## src/rtl/cpu10_pkg.sv

```systemverilog
// Shared definitions for the 10-bit ISA multicycle core: opcodes, FSM states, IR field positions.
package cpu10_pkg;

    localparam int IR_W  = 10;
    localparam int OP_HI = 9;
    localparam int OP_LO = 6;
    localparam int RD_HI = 5;
    localparam int RD_LO = 3;
    localparam int RS_HI = 2;
    localparam int RS_LO = 0;

    localparam logic [3:0] OP_ADD  = 4'h0;
    localparam logic [3:0] OP_SUB  = 4'h1;
    localparam logic [3:0] OP_AND  = 4'h2;
    localparam logic [3:0] OP_OR   = 4'h3;
    localparam logic [3:0] OP_SLT  = 4'h4;
    localparam logic [3:0] OP_ADDI = 4'h5;
    localparam logic [3:0] OP_LD   = 4'h6;
    localparam logic [3:0] OP_ST   = 4'h7;
    localparam logic [3:0] OP_BEQZ = 4'h8;
    localparam logic [3:0] OP_JR   = 4'h9;
    localparam logic [3:0] OP_JAL  = 4'hA;
    localparam logic [3:0] OP_LI   = 4'hB;
    localparam logic [3:0] OP_HALT = 4'hF;

    typedef enum logic [2:0] {
        S_FETCH,
        S_EXEC,
        S_MEM,
        S_WB,
        S_HALT
    } state_t;

    function automatic logic op_is_illegal(input logic [3:0] op);
        return (op == 4'hC) || (op == 4'hD) || (op == 4'hE);
    endfunction

endpackage

```

## src/rtl/cpu_regfile.sv

```systemverilog
// 8 x DATA_W register file: two asynchronous read ports, one synchronous write port, r0 reads as zero.
module cpu_regfile #(
    parameter int DATA_W = 10
) (
    input  logic              clk,
    input  logic              rst_n,
    input  logic [2:0]        ra_addr,
    output logic [DATA_W-1:0] ra_data,
    input  logic [2:0]        rb_addr,
    output logic [DATA_W-1:0] rb_data,
    input  logic              we,
    input  logic [2:0]        w_addr,
    input  logic [DATA_W-1:0] w_data
);

    logic [DATA_W-1:0] r_regs [0:7];

    always_ff @(posedge clk or negedge rst_n) begin
        if (!rst_n) begin
            for (int i = 0; i < 8; i++) begin
                r_regs[i] <= '0;
            end
        end else if (we && (w_addr != 3'd0)) begin
            r_regs[w_addr] <= w_data;
        end
    end

    assign ra_data = (ra_addr == 3'd0) ? '0 : r_regs[ra_addr];
    assign rb_data = (rb_addr == 3'd0) ? '0 : r_regs[rb_addr];

endmodule

```

## src/rtl/cpu_multicycle_core.sv

```systemverilog
// Multicycle core for the 10-bit ISA with req/ready instruction and data memories.
// Define CPU_TRACE_EN to add the trace_valid/trace_pc/trace_wdata retire port.
//
// state   | meaning
// FETCH   | imem_req high, wait for imem_ready, latch IR
// EXEC    | decode, ALU, branches resolved, data access set up
// MEM     | dmem_req high, hold addr/we/wdata until dmem_ready
// WB      | one-cycle register write, PC advance
// HALT    | terminal, no requests until reset
module cpu_multicycle_core
    import cpu10_pkg::*;
#(
    parameter int          DATA_W   = 10,
    parameter int          PC_W     = 10,
    parameter int          DADDR_W  = 10,
    parameter int unsigned RESET_PC = 0
) (
    input  logic               clk,
    input  logic               reset,
    output logic               imem_req,
    output logic [PC_W-1:0]    imem_addr,
    input  logic [9:0]         imem_rdata,
    input  logic               imem_ready,
    output logic               dmem_req,
    output logic               dmem_we,
    output logic [DADDR_W-1:0] dmem_addr,
    output logic [DATA_W-1:0]  dmem_wdata,
    input  logic [DATA_W-1:0]  dmem_rdata,
    input  logic               dmem_ready,
`ifdef CPU_TRACE_EN
    output logic               trace_valid,
    output logic [PC_W-1:0]    trace_pc,
    output logic [DATA_W-1:0]  trace_wdata,
`endif
    output logic               done,
    output logic               illegal
);

    state_t              r_state;
    state_t              w_next;
    logic [PC_W-1:0]     r_pc;
    logic [PC_W-1:0]     r_npc;
    logic [IR_W-1:0]     r_ir;
    logic [2:0]          r_waddr;
    logic [DATA_W-1:0]   r_wdata;
    logic                r_dmem_we;
    logic [DADDR_W-1:0]  r_dmem_addr;
    logic [DATA_W-1:0]   r_dmem_wdata;
    logic                r_done;
    logic                r_illegal;

    logic [3:0]          w_op;
    logic [2:0]          w_rd;
    logic [2:0]          w_rs;
    logic [DATA_W-1:0]   w_a;
    logic [DATA_W-1:0]   w_b;
    logic [DATA_W-1:0]   w_imm_d;
    logic [DATA_W-1:0]   w_imm_z;
    logic [PC_W-1:0]     w_imm_p;
    logic [PC_W-1:0]     w_pc1;
    logic [PC_W-1:0]     w_a_pc;
    logic [DADDR_W-1:0]  w_b_addr;
    logic [DATA_W-1:0]   w_alu;
    logic                w_rf_we;

    assign w_op     = r_ir[OP_HI:OP_LO];
    assign w_rd     = r_ir[RD_HI:RD_LO];
    assign w_rs     = r_ir[RS_HI:RS_LO];
    assign w_imm_d  = {{(DATA_W-3){w_rs[2]}}, w_rs};
    assign w_imm_z  = {{(DATA_W-3){1'b0}}, w_rs};
    assign w_imm_p  = {{(PC_W-3){w_rs[2]}}, w_rs};
    assign w_pc1    = r_pc + PC_W'(1);
    assign w_a_pc   = PC_W'(w_a);
    assign w_b_addr = DADDR_W'(w_b);
    assign w_rf_we  = (r_state == S_WB);

    cpu_regfile #(.DATA_W(DATA_W)) u_regfile (
        .clk     (clk),
        .rst_n   (reset),
        .ra_addr (w_rd),
        .ra_data (w_a),
        .rb_addr (w_rs),
        .rb_data (w_b),
        .we      (w_rf_we),
        .w_addr  (r_waddr),
        .w_data  (r_wdata)
    );

    always_comb begin
        w_alu = '0;
        case (w_op)
            OP_ADD:  w_alu = w_a + w_b;
            OP_SUB:  w_alu = w_a - w_b;
            OP_AND:  w_alu = w_a & w_b;
            OP_OR:   w_alu = w_a | w_b;
            OP_SLT:  w_alu = {{(DATA_W-1){1'b0}}, ($signed(w_a) < $signed(w_b))};
            OP_ADDI: w_alu = w_a + w_imm_d;
            OP_LI:   w_alu = w_imm_z;
            OP_JAL:  w_alu = DATA_W'(w_pc1);
            default: w_alu = '0;
        endcase
    end

    always_ff @(posedge clk or negedge reset) begin
        if (!reset) begin
            r_state <= S_FETCH;
        end else begin
            r_state <= w_next;
        end
    end

    always_comb begin
        w_next = r_state;
        case (r_state)
            S_FETCH: if (imem_ready) w_next = S_EXEC;
            S_EXEC: begin
                case (w_op)
                    OP_LD, OP_ST:    w_next = S_MEM;
                    OP_BEQZ, OP_JR:  w_next = S_FETCH;
                    OP_HALT:         w_next = S_HALT;
                    default:         w_next = op_is_illegal(w_op) ? S_HALT : S_WB;
                endcase
            end
            S_MEM:   if (dmem_ready) w_next = r_dmem_we ? S_FETCH : S_WB;
            S_WB:    w_next = S_FETCH;
            S_HALT:  w_next = S_HALT;
            default: w_next = S_FETCH;
        endcase
    end

    // PC holds the current instruction's address until it retires; r_npc carries the successor.
    always_ff @(posedge clk or negedge reset) begin
        if (!reset) begin
            r_pc         <= PC_W'(RESET_PC);
            r_npc        <= '0;
            r_ir         <= '0;
            r_waddr      <= '0;
            r_wdata      <= '0;
            r_dmem_we    <= 1'b0;
            r_dmem_addr  <= '0;
            r_dmem_wdata <= '0;
            r_done       <= 1'b0;
            r_illegal    <= 1'b0;
        end else begin
            case (r_state)
                S_FETCH: if (imem_ready) r_ir <= imem_rdata;
                S_EXEC: begin
                    r_npc   <= w_pc1;
                    r_waddr <= w_rd;
                    r_wdata <= w_alu;
                    case (w_op)
                        OP_JAL: begin
                            r_waddr <= 3'd7;
                            r_npc   <= w_a_pc;
                        end
                        OP_LD, OP_ST: begin
                            r_dmem_addr  <= w_b_addr;
                            r_dmem_we    <= (w_op == OP_ST);
                            r_dmem_wdata <= w_a;
                        end
                        OP_BEQZ: r_pc <= (w_a == '0) ? (w_pc1 + w_imm_p) : w_pc1;
                        OP_JR:   r_pc <= w_a_pc;
                        OP_HALT: r_done <= 1'b1;
                        default: begin
                            if (op_is_illegal(w_op)) begin
                                r_done    <= 1'b1;
                                r_illegal <= 1'b1;
                            end
                        end
                    endcase
                end
                S_MEM: begin
                    if (dmem_ready) begin
                        if (r_dmem_we) begin
                            r_pc      <= r_npc;
                            r_dmem_we <= 1'b0;
                        end else begin
                            r_wdata <= dmem_rdata;
                        end
                    end
                end
                S_WB:    r_pc <= r_npc;
                default: ;
            endcase
        end
    end

    // Gating with reset drops the fetch request the moment reset asserts.
    assign imem_req   = reset && (r_state == S_FETCH);
    assign imem_addr  = r_pc;
    assign dmem_req   = (r_state == S_MEM);
    assign dmem_we    = r_dmem_we;
    assign dmem_addr  = r_dmem_addr;
    assign dmem_wdata = r_dmem_wdata;
    assign done       = r_done;
    assign illegal    = r_illegal;

`ifdef CPU_TRACE_EN
    logic w_retire;

    always_comb begin
        w_retire = 1'b0;
        case (r_state)
            S_WB:    w_retire = 1'b1;
            S_MEM:   w_retire = dmem_ready && r_dmem_we;
            S_EXEC:  w_retire = (w_op == OP_BEQZ) || (w_op == OP_JR) || (w_op == OP_HALT);
            default: w_retire = 1'b0;
        endcase
    end

    assign trace_valid = w_retire;
    assign trace_pc    = r_pc;
    assign trace_wdata = (r_state == S_WB) ? r_wdata : '0;
`endif

endmodule

```

## config.mk

```make
export PLATFORM = ihp-sg13g2
export DESIGN_NAME = cpu_multicycle_core
export DESIGN_NICKNAME = d
export VERILOG_FILES = /design/src/rtl/cpu10_pkg.sv /design/src/rtl/cpu_regfile.sv /design/src/rtl/cpu_multicycle_core.sv
export SDC_FILE = /design/constraint.sdc
export NUM_CORES = 1
export LEC_CHECK = 0
export ABC_AREA = 1
export ABC_CLOCK_PERIOD_IN_PS = 3800
export BUFFER_PORTS_ARGS = -buffer_cell sg13g2_buf_2
export CORE_AREA = 20 20 186 189
export CTS_CLUSTER_DIAMETER = 150
export DETAILED_ROUTE_END_ITERATION = 8
export DIE_AREA = 0 0 206 209
export PLACE_DENSITY = 0.79
export SLEW_MARGIN = 30
export SYNTH_ARGS = -nofsm -noshare
export SYNTH_HDL_FRONTEND = slang
export SYNTH_SLANG_ARGS = --single-unit
export TNS_END_PERCENT = 100
```

## constraint.sdc

```tcl
create_clock -name clk -period 3.8 [get_ports clk]
set_clock_uncertainty 0.2 [all_clocks]
set_input_delay 0.57 -clock clk [delete_from_list [all_inputs] [get_ports clk]]
set_output_delay 0.57 -clock clk [all_outputs]
set_load 0.05 [all_outputs]
```

# Yosys cells after proc, flatten, opt, wreduce, memory -nomap -nowiden
# Index checks and enable logic that the tools add are counted.
# word_totals
register_bits	149
latchBits	0
mem_bits_rw	0
mem_bits_ro	0
in_bits	24
memories	0
# classes
add_sub_neg	5
mul	0
div_mod_pow	0
magnitude_cmp	5
n_eq_ne	25
shift	0
mux	33
bitwise_logic	7
n_reduce_logical	26
# ops
cell	n
two-way mux 10 bit	13
bitwise mux 80 bit	1
one-hot mux 10 bit (8 select lines)	1
binary-select mux 10 bit (select 3 bit)	2
one-hot mux 10 bit (2 select lines)	2
== test 4 bit, second input constant	8
adder 10 bit	3
demux 10 bit (select 3 bit)	1
one-hot mux 10 bit (3 select lines)	1
== test 4 x 3 -> 1 bit, second input constant	4
greater-or-equal comparator 4 bit, second input constant	3
two-way mux 3 bit	4
NOT 3 -> 4 bit	3
one-hot mux 3 bit (4 select lines)	1
AND reduction 3 bit	4
adder 10 x 1 -> 10 bit, second input constant	1
bitwise AND 10 bit	1
logical NOT 10 bit	1
less-than comparator 10 bit	1
bitwise OR 10 bit	1
subtractor 10 bit	1
logical NOT 3 bit	3
one-hot mux 3 bit (3 select lines)	1
== test 4 x 2 -> 1 bit, second input constant	2
other kinds (22)	38

# Longest topological paths before layout
# Gate-level depths: netlist of run 1.
# logic_depth
word_depth	9
depth_mapped	26

# Modules after synthesis
# Synthesis of run 1 repeated with hierarchy kept, for this count alone.
# hier_totals
hier_cells	1326
area_unflattened_um2	16858.7
# by_module_without_submodules
module	instances	cells_each	area_per_inst_um2	seq_area_each_um2
cpu_multicycle_core	1	709	8944.3	3380.2
cpu_regfile	1	617	7914.4	3429.2

# Worst setup path after synthesis of run 1
# Ideal clock, no wire load.
# synth_path
path_kind	flip-flop to flip-flop
startpoint	reg r_pc[0] (netlist: imem_addr[0])
endpoint	reg r_pc[9] (netlist: imem_addr[9])
setup_ns	0.130
arrival_time_ns	1.914
required_ns	3.470
slack_ns	1.556
path_stages_with_launch	22
path_cell_list	dfrbpq_1 > buf_8 > nand2_2 > nor2_1 > inv_1 > nor2_2 > inv_1 > nor2_1 > inv_1 > nor2_2 > xnor2_1 > xnor2_1 > nand3_1 > nand2b_1 > nand2_1 > o21ai_1 > o21ai_1 > nand2_1 > xnor2_1 > o21ai_1 > nand2_1 > o21ai_1
# synth_between
elab_chain_cells	5
# synth_rtl
element	line_no	source
start, declared	cpu_multicycle_core.sv:41	logic [PC_W-1:0] r_pc;
start signal, assigned	cpu_multicycle_core.sv:134	r_pc <= PC_W'(RESET_PC);
start signal, assigned	cpu_multicycle_core.sv:161	OP_BEQZ: r_pc <= (w_a == '0) ? (w_pc1 + w_imm_p) : w_pc1;
start signal, assigned	cpu_multicycle_core.sv:162	OP_JR: r_pc <= w_a_pc;
adder 10 x 1 -> 10 bit (*)	cpu_multicycle_core.sv:72	assign w_pc1 = r_pc + PC_W'(1);
adder 10 bit	cpu_multicycle_core.sv:161	
two-way mux 10 bit (*)	cpu_multicycle_core.sv:161	
one-hot mux 10 bit (2 select lines) (*)	cpu_multicycle_core.sv:151	case (w_op)
one-hot mux 10 bit (3 select lines) (*)	cpu_multicycle_core.sv:145	case (r_state)
# Mark *: on every way between the ends. The rest lies on a longest branch, timed or not.
# A chain may end at the register's enable or synchronous reset.

# Worst setup path in the final report of run 1
# layout_path
startpoint	reg r_ir[5]
endpoint	reg r_wdata[9]
# layout_between
elab_chain_cells	8
elab_cells_between_ends	13
classes_between	add/sub (3); mux (6); bitwise (3); reduce/logical (1)
# layout_rtl
element	line_no	source
start, declared	cpu_multicycle_core.sv:43	logic [IR_W-1:0] r_ir;
start signal, assigned	cpu_multicycle_core.sv:146	S_FETCH: if (imem_ready) r_ir <= imem_rdata;
NOT 3 -> 4 bit (implied by the code)	cpu_regfile.sv:28	assign ra_data = (ra_addr == 3'd0) ? '0 : r_regs[ra_addr];
binary-select mux 10 bit (select 3 bit)	cpu_regfile.sv:28	
two-way mux 10 bit (implied by the code) (2 in series)	cpu_regfile.sv:28	
two-way mux 10 bit (*)	cpu_regfile.sv:28	
adder 10 bit (tied with other cells)	cpu_multicycle_core.sv:97	OP_ADDI: w_alu = w_a + w_imm_d;
one-hot mux 10 bit (8 select lines) (*)	cpu_multicycle_core.sv:91	case (w_op)
one-hot mux 10 bit (2 select lines) (*)	cpu_multicycle_core.sv:145	
end signal, assigned	cpu_multicycle_core.sv:150	r_wdata <= w_alu;
end signal, assigned	cpu_multicycle_core.sv:178	r_wdata <= dmem_rdata;
end, declared	cpu_multicycle_core.sv:45	logic [DATA_W-1:0] r_wdata;
# Mark *: on every way between the ends. The rest lies on a longest branch, timed or not. The select of a mux whose other input is x is not followed.

==> flow_summary.ini, run 1 <==
[setup_path]
crit_path_max_fanout = 8
cp.required_ps = 3860
cp.arrival_ps = 2990
crit_family = simple AND/OR/NAND/NOR gates
slowest_stage = dfrbpq_1
crit_top_cell = nand2_2
critPathBufInv = 2
crit_path_max_incr_delay_ps = 340
crit_type = reg -> reg
crit_path_cell_trace = buf_1 -> nor2_2 -> buf_1 -> a22oi_1 -> nand2_1 -> a21oi_2 -> nand2_1 -> nand2_2 -> nand3_1 -> nand3_1 -> nand2_2 -> nand2_2 -> nand3_1 -> nand3_1 -> nand2_2 -> nand3_1 -> nand2_1 -> nand2_1 -> nand2_2 -> nand2_2 -> nand3_1 -> nand2_2 -> nand2_2
end_kind = flop
crit_path_start_kind = flop

[floorplan]
io_pins = 59
fp.dieW_um = 206
taps = 0
die-area_um2 = 43100
initial_core_util_pct = 58.7
row_count = 44
die_h_um = 209
core_um2 = 27500

[routing]
drt_first_pass_iters = 5
wirelength_mm = 37.6
via_count = 9017
drtIter0Drc = 748
drc = 0
vias_per_cell = 6.64
antenna_left = 0
wl_per_cell_um = 27.7

[power]
pwr-share-clk_pct = 21.2
switching_share_pct = 39.4
pwr-share-comb_pct = 43.5
p_per_area_nw_per_um2 = 471
p_switching_uw = 3370
leakagePower_uw = 0.697
p_int_uw = 5180
pwr-share-seq_pct = 35.4
ir_worst_vdd_v = 0.0135

[sta]
final-max-slew-violation-count = 0
drv_fanout = 1
hold_ws_ps = 80.4
period_needed_ps = 2920
tightest_slew_ps = 837
fin_crit_sh_pct = 77.0
hold_viol_final = 0
slew_headroom_pct = 66.6
fmax_mhz = 342
setup_violations = 0
grt_setup_unrepaired = no
worst_slack_ps = 875
tns_ps = 0

[hold_path]
hp-class = reg -> reg

[grt]
grt_overflow_total = 0
gr-usage-all-layers_pct = 11.6
grt_max_degree = 17
grt_pass1_vias = 8557
grt_pass1_wl_mm = 57.5
antenna_found_initial = 0

[yosys]
yosysTopAreaCellShare_pct = 42.1
synth_area_um2 = 16200
synth.distinct_cells = 34
syn_inst = 1209
synth-warning-count = 1
synth_area_leaders = dfrbpq_1 (42%), o21ai_1 (11%), nand2_1 (9.5%), a21oi_1 (7.2%), nor2_1 (4.4%)
synth_seq_cells = 139
yosys.area.top_type = dfrbpq_1
avgSynthCellArea_um2 = 13.4
ys_seq_area_share_pct = 42.1
syn_nets = 1233

[status]
outcome = complete, but fails checks
violations = fanout limit

[cts]
clock_latency_ps = 380
htree_levels = 5
path_clk_slew_ps = 30
cts_resized = 0
postCtsHoldBufs = 0
clockRootBuffer = buf_8
post-cts-setup-buffers = 0
cts_tree = built
cts-buffers-inserted = 49
numClockSinks = 139
cts_buffer_depth = 3

[placement]
dpl.hpwl_mm = 29.1
place.gp.congestion = 0.525
place_area_um2 = 16600
dp_slack_ps = 960
io_buffers = 58

[final_layout]
fill_cells = 1413
multi_input_area_um2 = 7710
fin_nets = 1373
drive_gt1_share_pct = 11.6
final_cell_mix = nand2_1 (211), o21ai_1 (189), dfrbpq_1 (139), inv_1 (137), a21oi_1 (128)
syn2layout_area_growth_pct = 12.3
ff_latch_area_um2 = 6810
diodes = 0
final_common_cell = nand2_1
utilization_pct = 65.9
design_area_um2 = 18100

[job]
maxCapViolations = 0
==> final timing paths <==
check                        start      endpoint  slack, ps  cells after the start
hold reg to reg               done          done         80                      1
hold / removal                done          done         80                      1
min in group asynchronous    reset  imem_addr[5]        260                      1
setup / recovery           r_ir[5]    r_wdata[9]        880                     23
max in group asynchronous    reset    r_wdata[6]       2020                      6
setup reg to reg           r_ir[5]    r_wdata[9]        880                     23
==> area by class of cell <==
class                      instances  area share (%)
inverter                         138            4.48
timing repair buffer             158            6.91
clock inverter                    11           0.330
sequential                       139            37.5
clock buffer                      49            8.29
multi-input combinational        863            42.5
==> routing by layer <==
metal / track usage, % / vias up / wire length (um)
Metal5: 0 / - / 55
Metal4: 0.184 / 7 / 2340
Metal3: 19.4 / 416 / 17800
Metal2: 27.4 / 4195 / 17400
Metal1: - / 4399 / -
==> cells in the mapped netlist, drive strengths merged <==
library cell,instances
nand3,55
nor3,9
nor2b,9
buf,69
nand4,4
dfrbpq,139
nand2b,30
a21o,8
a21oi,134
mux2,2
nor2,106
and2,3
nor4,4
xnor2,22
a221oi,7
nand2,233
o21ai,189
xor2,6
a22oi,35
nand3b,7
inv,138
==> power groups by stage <==
stage               logic [uW]  clock network (uW)  registers [uW]
finish                    3720                1810            3020
CTS                       3630                1810            3020
global placement          3550                   0            3020
floorplan                 2580                   0            3190
detailed placement        3600                   0            3030
global route              4060                1890            3060
==> through the flow <==
stage / power, uW / cells
finish: 8550 / 1358
global route: 9010 / 1358
CTS: 8470 / 1358
detailed placement: 6630 / 1298
global placement: 6570 / 1298
floorplan: 5770 / 1209
==> cells by family after synthesis <==
family / after synthesis / share of synthesized area [%]
xor+xnor: 28 / 2.52
compound gates: 373 / 21.9
buf+inv: 207 / 10.2
simple gates: 460 / 23.0
flops: 139 / 42.1
mux: 2 / 0.225
==> registers in the layout, summed over array words and instances, names as in the netlist <==
signal            count
r_wdata              10
imem_addr            10
r_waddr               3
dmem_we               1
r_ir                 10
dmem_addr            10
done                  1
r_npc                10
r_state               3
u_regfile.r_regs     70
illegal               1
dmem_wdata           10
(Power assumes the default switching activity.)
==> inputs of run 2 (changes only) <==
Settings changed: ABC_CLOCK_PERIOD_IN_PS 3800 to 2500, CORE_AREA 20 20 186 189 to 20 20 193 196, DIE_AREA 0 0 206 209 to 0 0 213 216, PLACE_DENSITY 0.79 to 0.76.
Clock period 3.8 ns to 2.5 ns, I/O delays scaled along.
==> run 2 against run 1 <==
Effect of this change:
- cell count up 6.2%
- die area up 6.9%
- setup slack worse by 840 ps
- the flow still finishes with violations (fanout limit)
- highest routed layer unchanged
- first-iteration DRC count down 2.7%
- clock power up 51%
- count of clock-buffer cells in the layout unchanged
- register-to-register slack worse by 840 ps
- maximum frequency up 19%
- via count up 5.2%
==> flow_summary.ini, run 2 (synthesis results as in run 1) <==
[routing]
vias_per_cell = 6.58
via_count = 9488
wirelength_mm = 40.4
drtIter0Drc = 728
drt_first_pass_iters = 6
wl_per_cell_um = 28.0
drc = 0
antenna_left = 0

[setup_path]
crit_path_max_incr_delay_ps = 220
cp.arrival_ps = 2530
crit_top_cell = nand2_2
critPathBufInv = 3
slowest_stage = dfrbpq_2
crit_path_max_fanout = 8
crit_type = reg -> reg
end_kind = flop
crit_family = simple AND/OR/NAND/NOR gates
crit_path_start_kind = flop
cp.required_ps = 2570
r2r_slack_ps = 40

[grt]
grt_pass1_wl_mm = 60.1
grt_pass1_vias = 8764
antenna_found_initial = 0
grt_max_degree = 17
grt_overflow_total = 0
gr-usage-all-layers_pct = 11.3

[placement]
io_buffers = 58
place.gp.congestion = 0.546
dpl.hpwl_mm = 31.0
dp_slack_ps = -49.0

[final_layout]
diodes = 0
multi_input_area_um2 = 7790
final_common_cell = nand2_1
drive_gt1_share_pct = 14.4
largest_register_ffs = 70
syn2layout_area_growth_pct = 18.3
ff_latch_area_um2 = 6820
fill_cells = 1521
final_cell_mix = nand2_1 (204), o21ai_1 (189), buf_1 (151), inv_1 (136), dfrbpq_1 (133)
largest_register = u_regfile.r_regs
fin_nets = 1457

[sta]
tns_ps = 0
fmax_mhz = 406
fin_crit_sh_pct = 98.4
worst_slack_ps = 39.7
final-max-slew-violation-count = 0
period_needed_ps = 2460
drv_fanout = 1
setup_violations = 0
hold_viol_final = 0
slew_headroom_pct = 83.1
tightest_slew_ps = 423

[status]
violations = fanout limit
outcome = complete, but fails checks

[job]
maxCapViolations = 0

[power]
p_per_area_nw_per_um2 = 713
leakagePower_uw = 0.766
ir_worst_vdd_v = 0.0187

[floorplan]
row_count = 45
core_um2 = 29400
io_pins = 59
die_h_um = 216
initial_core_util_pct = 55.0
die-area_um2 = 46000
fp.dieW_um = 213
taps = 0

[hold_path]
hp-class = in -> reg

[cts]
cts_tree = built
path_clk_slew_ps = 30
htree_levels = 5
clock_latency_ps = 380
cts_buffer_depth = 3
clockRootBuffer = buf_8
numClockSinks = 139
cts-buffers-inserted = 49
[run 2: tightest hold or removal path, stage by stage]
cell and delay (ps):
buf_2 60, nand2b_1 90, o21ai_1 50
[run 2: worst paths after layout]
check	start	endpoint	depth (start not counted)
setup / recovery	r_ir[2]	r_wdata[9]	25
hold / removal	dmem_ready	r_state[1]	3
setup reg to reg	r_ir[2]	r_wdata[9]	25
hold reg to reg	done	done	1
max in group asynchronous	reset	u_regfile.r_regs[52]	4
min in group asynchronous	reset	r_npc[6]	2
[run 2: per-layer routing]
layer | vias up | part of all wire (%) | wire, um | track usage [%]
Metal1 | 4576 | - | - | -
Metal2 | 4383 | 46 | 18500 | 26.8
Metal3 | 501 | 46 | 18400 | 18.7
Metal4 | 28 | 8.1 | 3270 | 0.340
Metal5 | - | 0.46 | 187 | 0
[run 2: area by class of cell]
cell class	count	share of cell area, %
multi-input cells	863	40.8
flip-flops and latches	139	35.7
repair buffers	242	11.1
clock buffers	49	7.87
inverters	138	4.26
clock inverters	11	0.313
[run 2: report_power, final]
group,internal (uW),switching [uW]
Combinational,2150,4130
Sequential,4200,405
Clock,1910,820
[run 2: timing repair]
item | CTS | global route
hold endpoints to repair | 7 | 2
resized for setup | 1 | 40
setup endpoints to repair | 3 | 17
gates cloned | 0 | 0
pin swaps | 0 | 18
hold buffers | 7 | 2
setup buffers | 0 | 31
[run 2: per-stage QoR]
step / utilization, % / std cells / total power (uW) / hold slack (ps) / area, um^2
2_1_floorplan: - / 1209 / 8770 / 67.8 / 16200
3_3_place_gp: 57.8 / 1342 / 10200 / 78.2 / 17000
3_5_place_dp: 57.8 / 1342 / 10300 / 78.0 / 17000
4_1_cts: 63.6 / 1409 / 13100 / 4.10 / 18700
5_1_grt: 65.0 / 1442 / 14300 / 7.90 / 19100
6_report: 65.0 / 1442 / 13600 / 46.3 / 19100
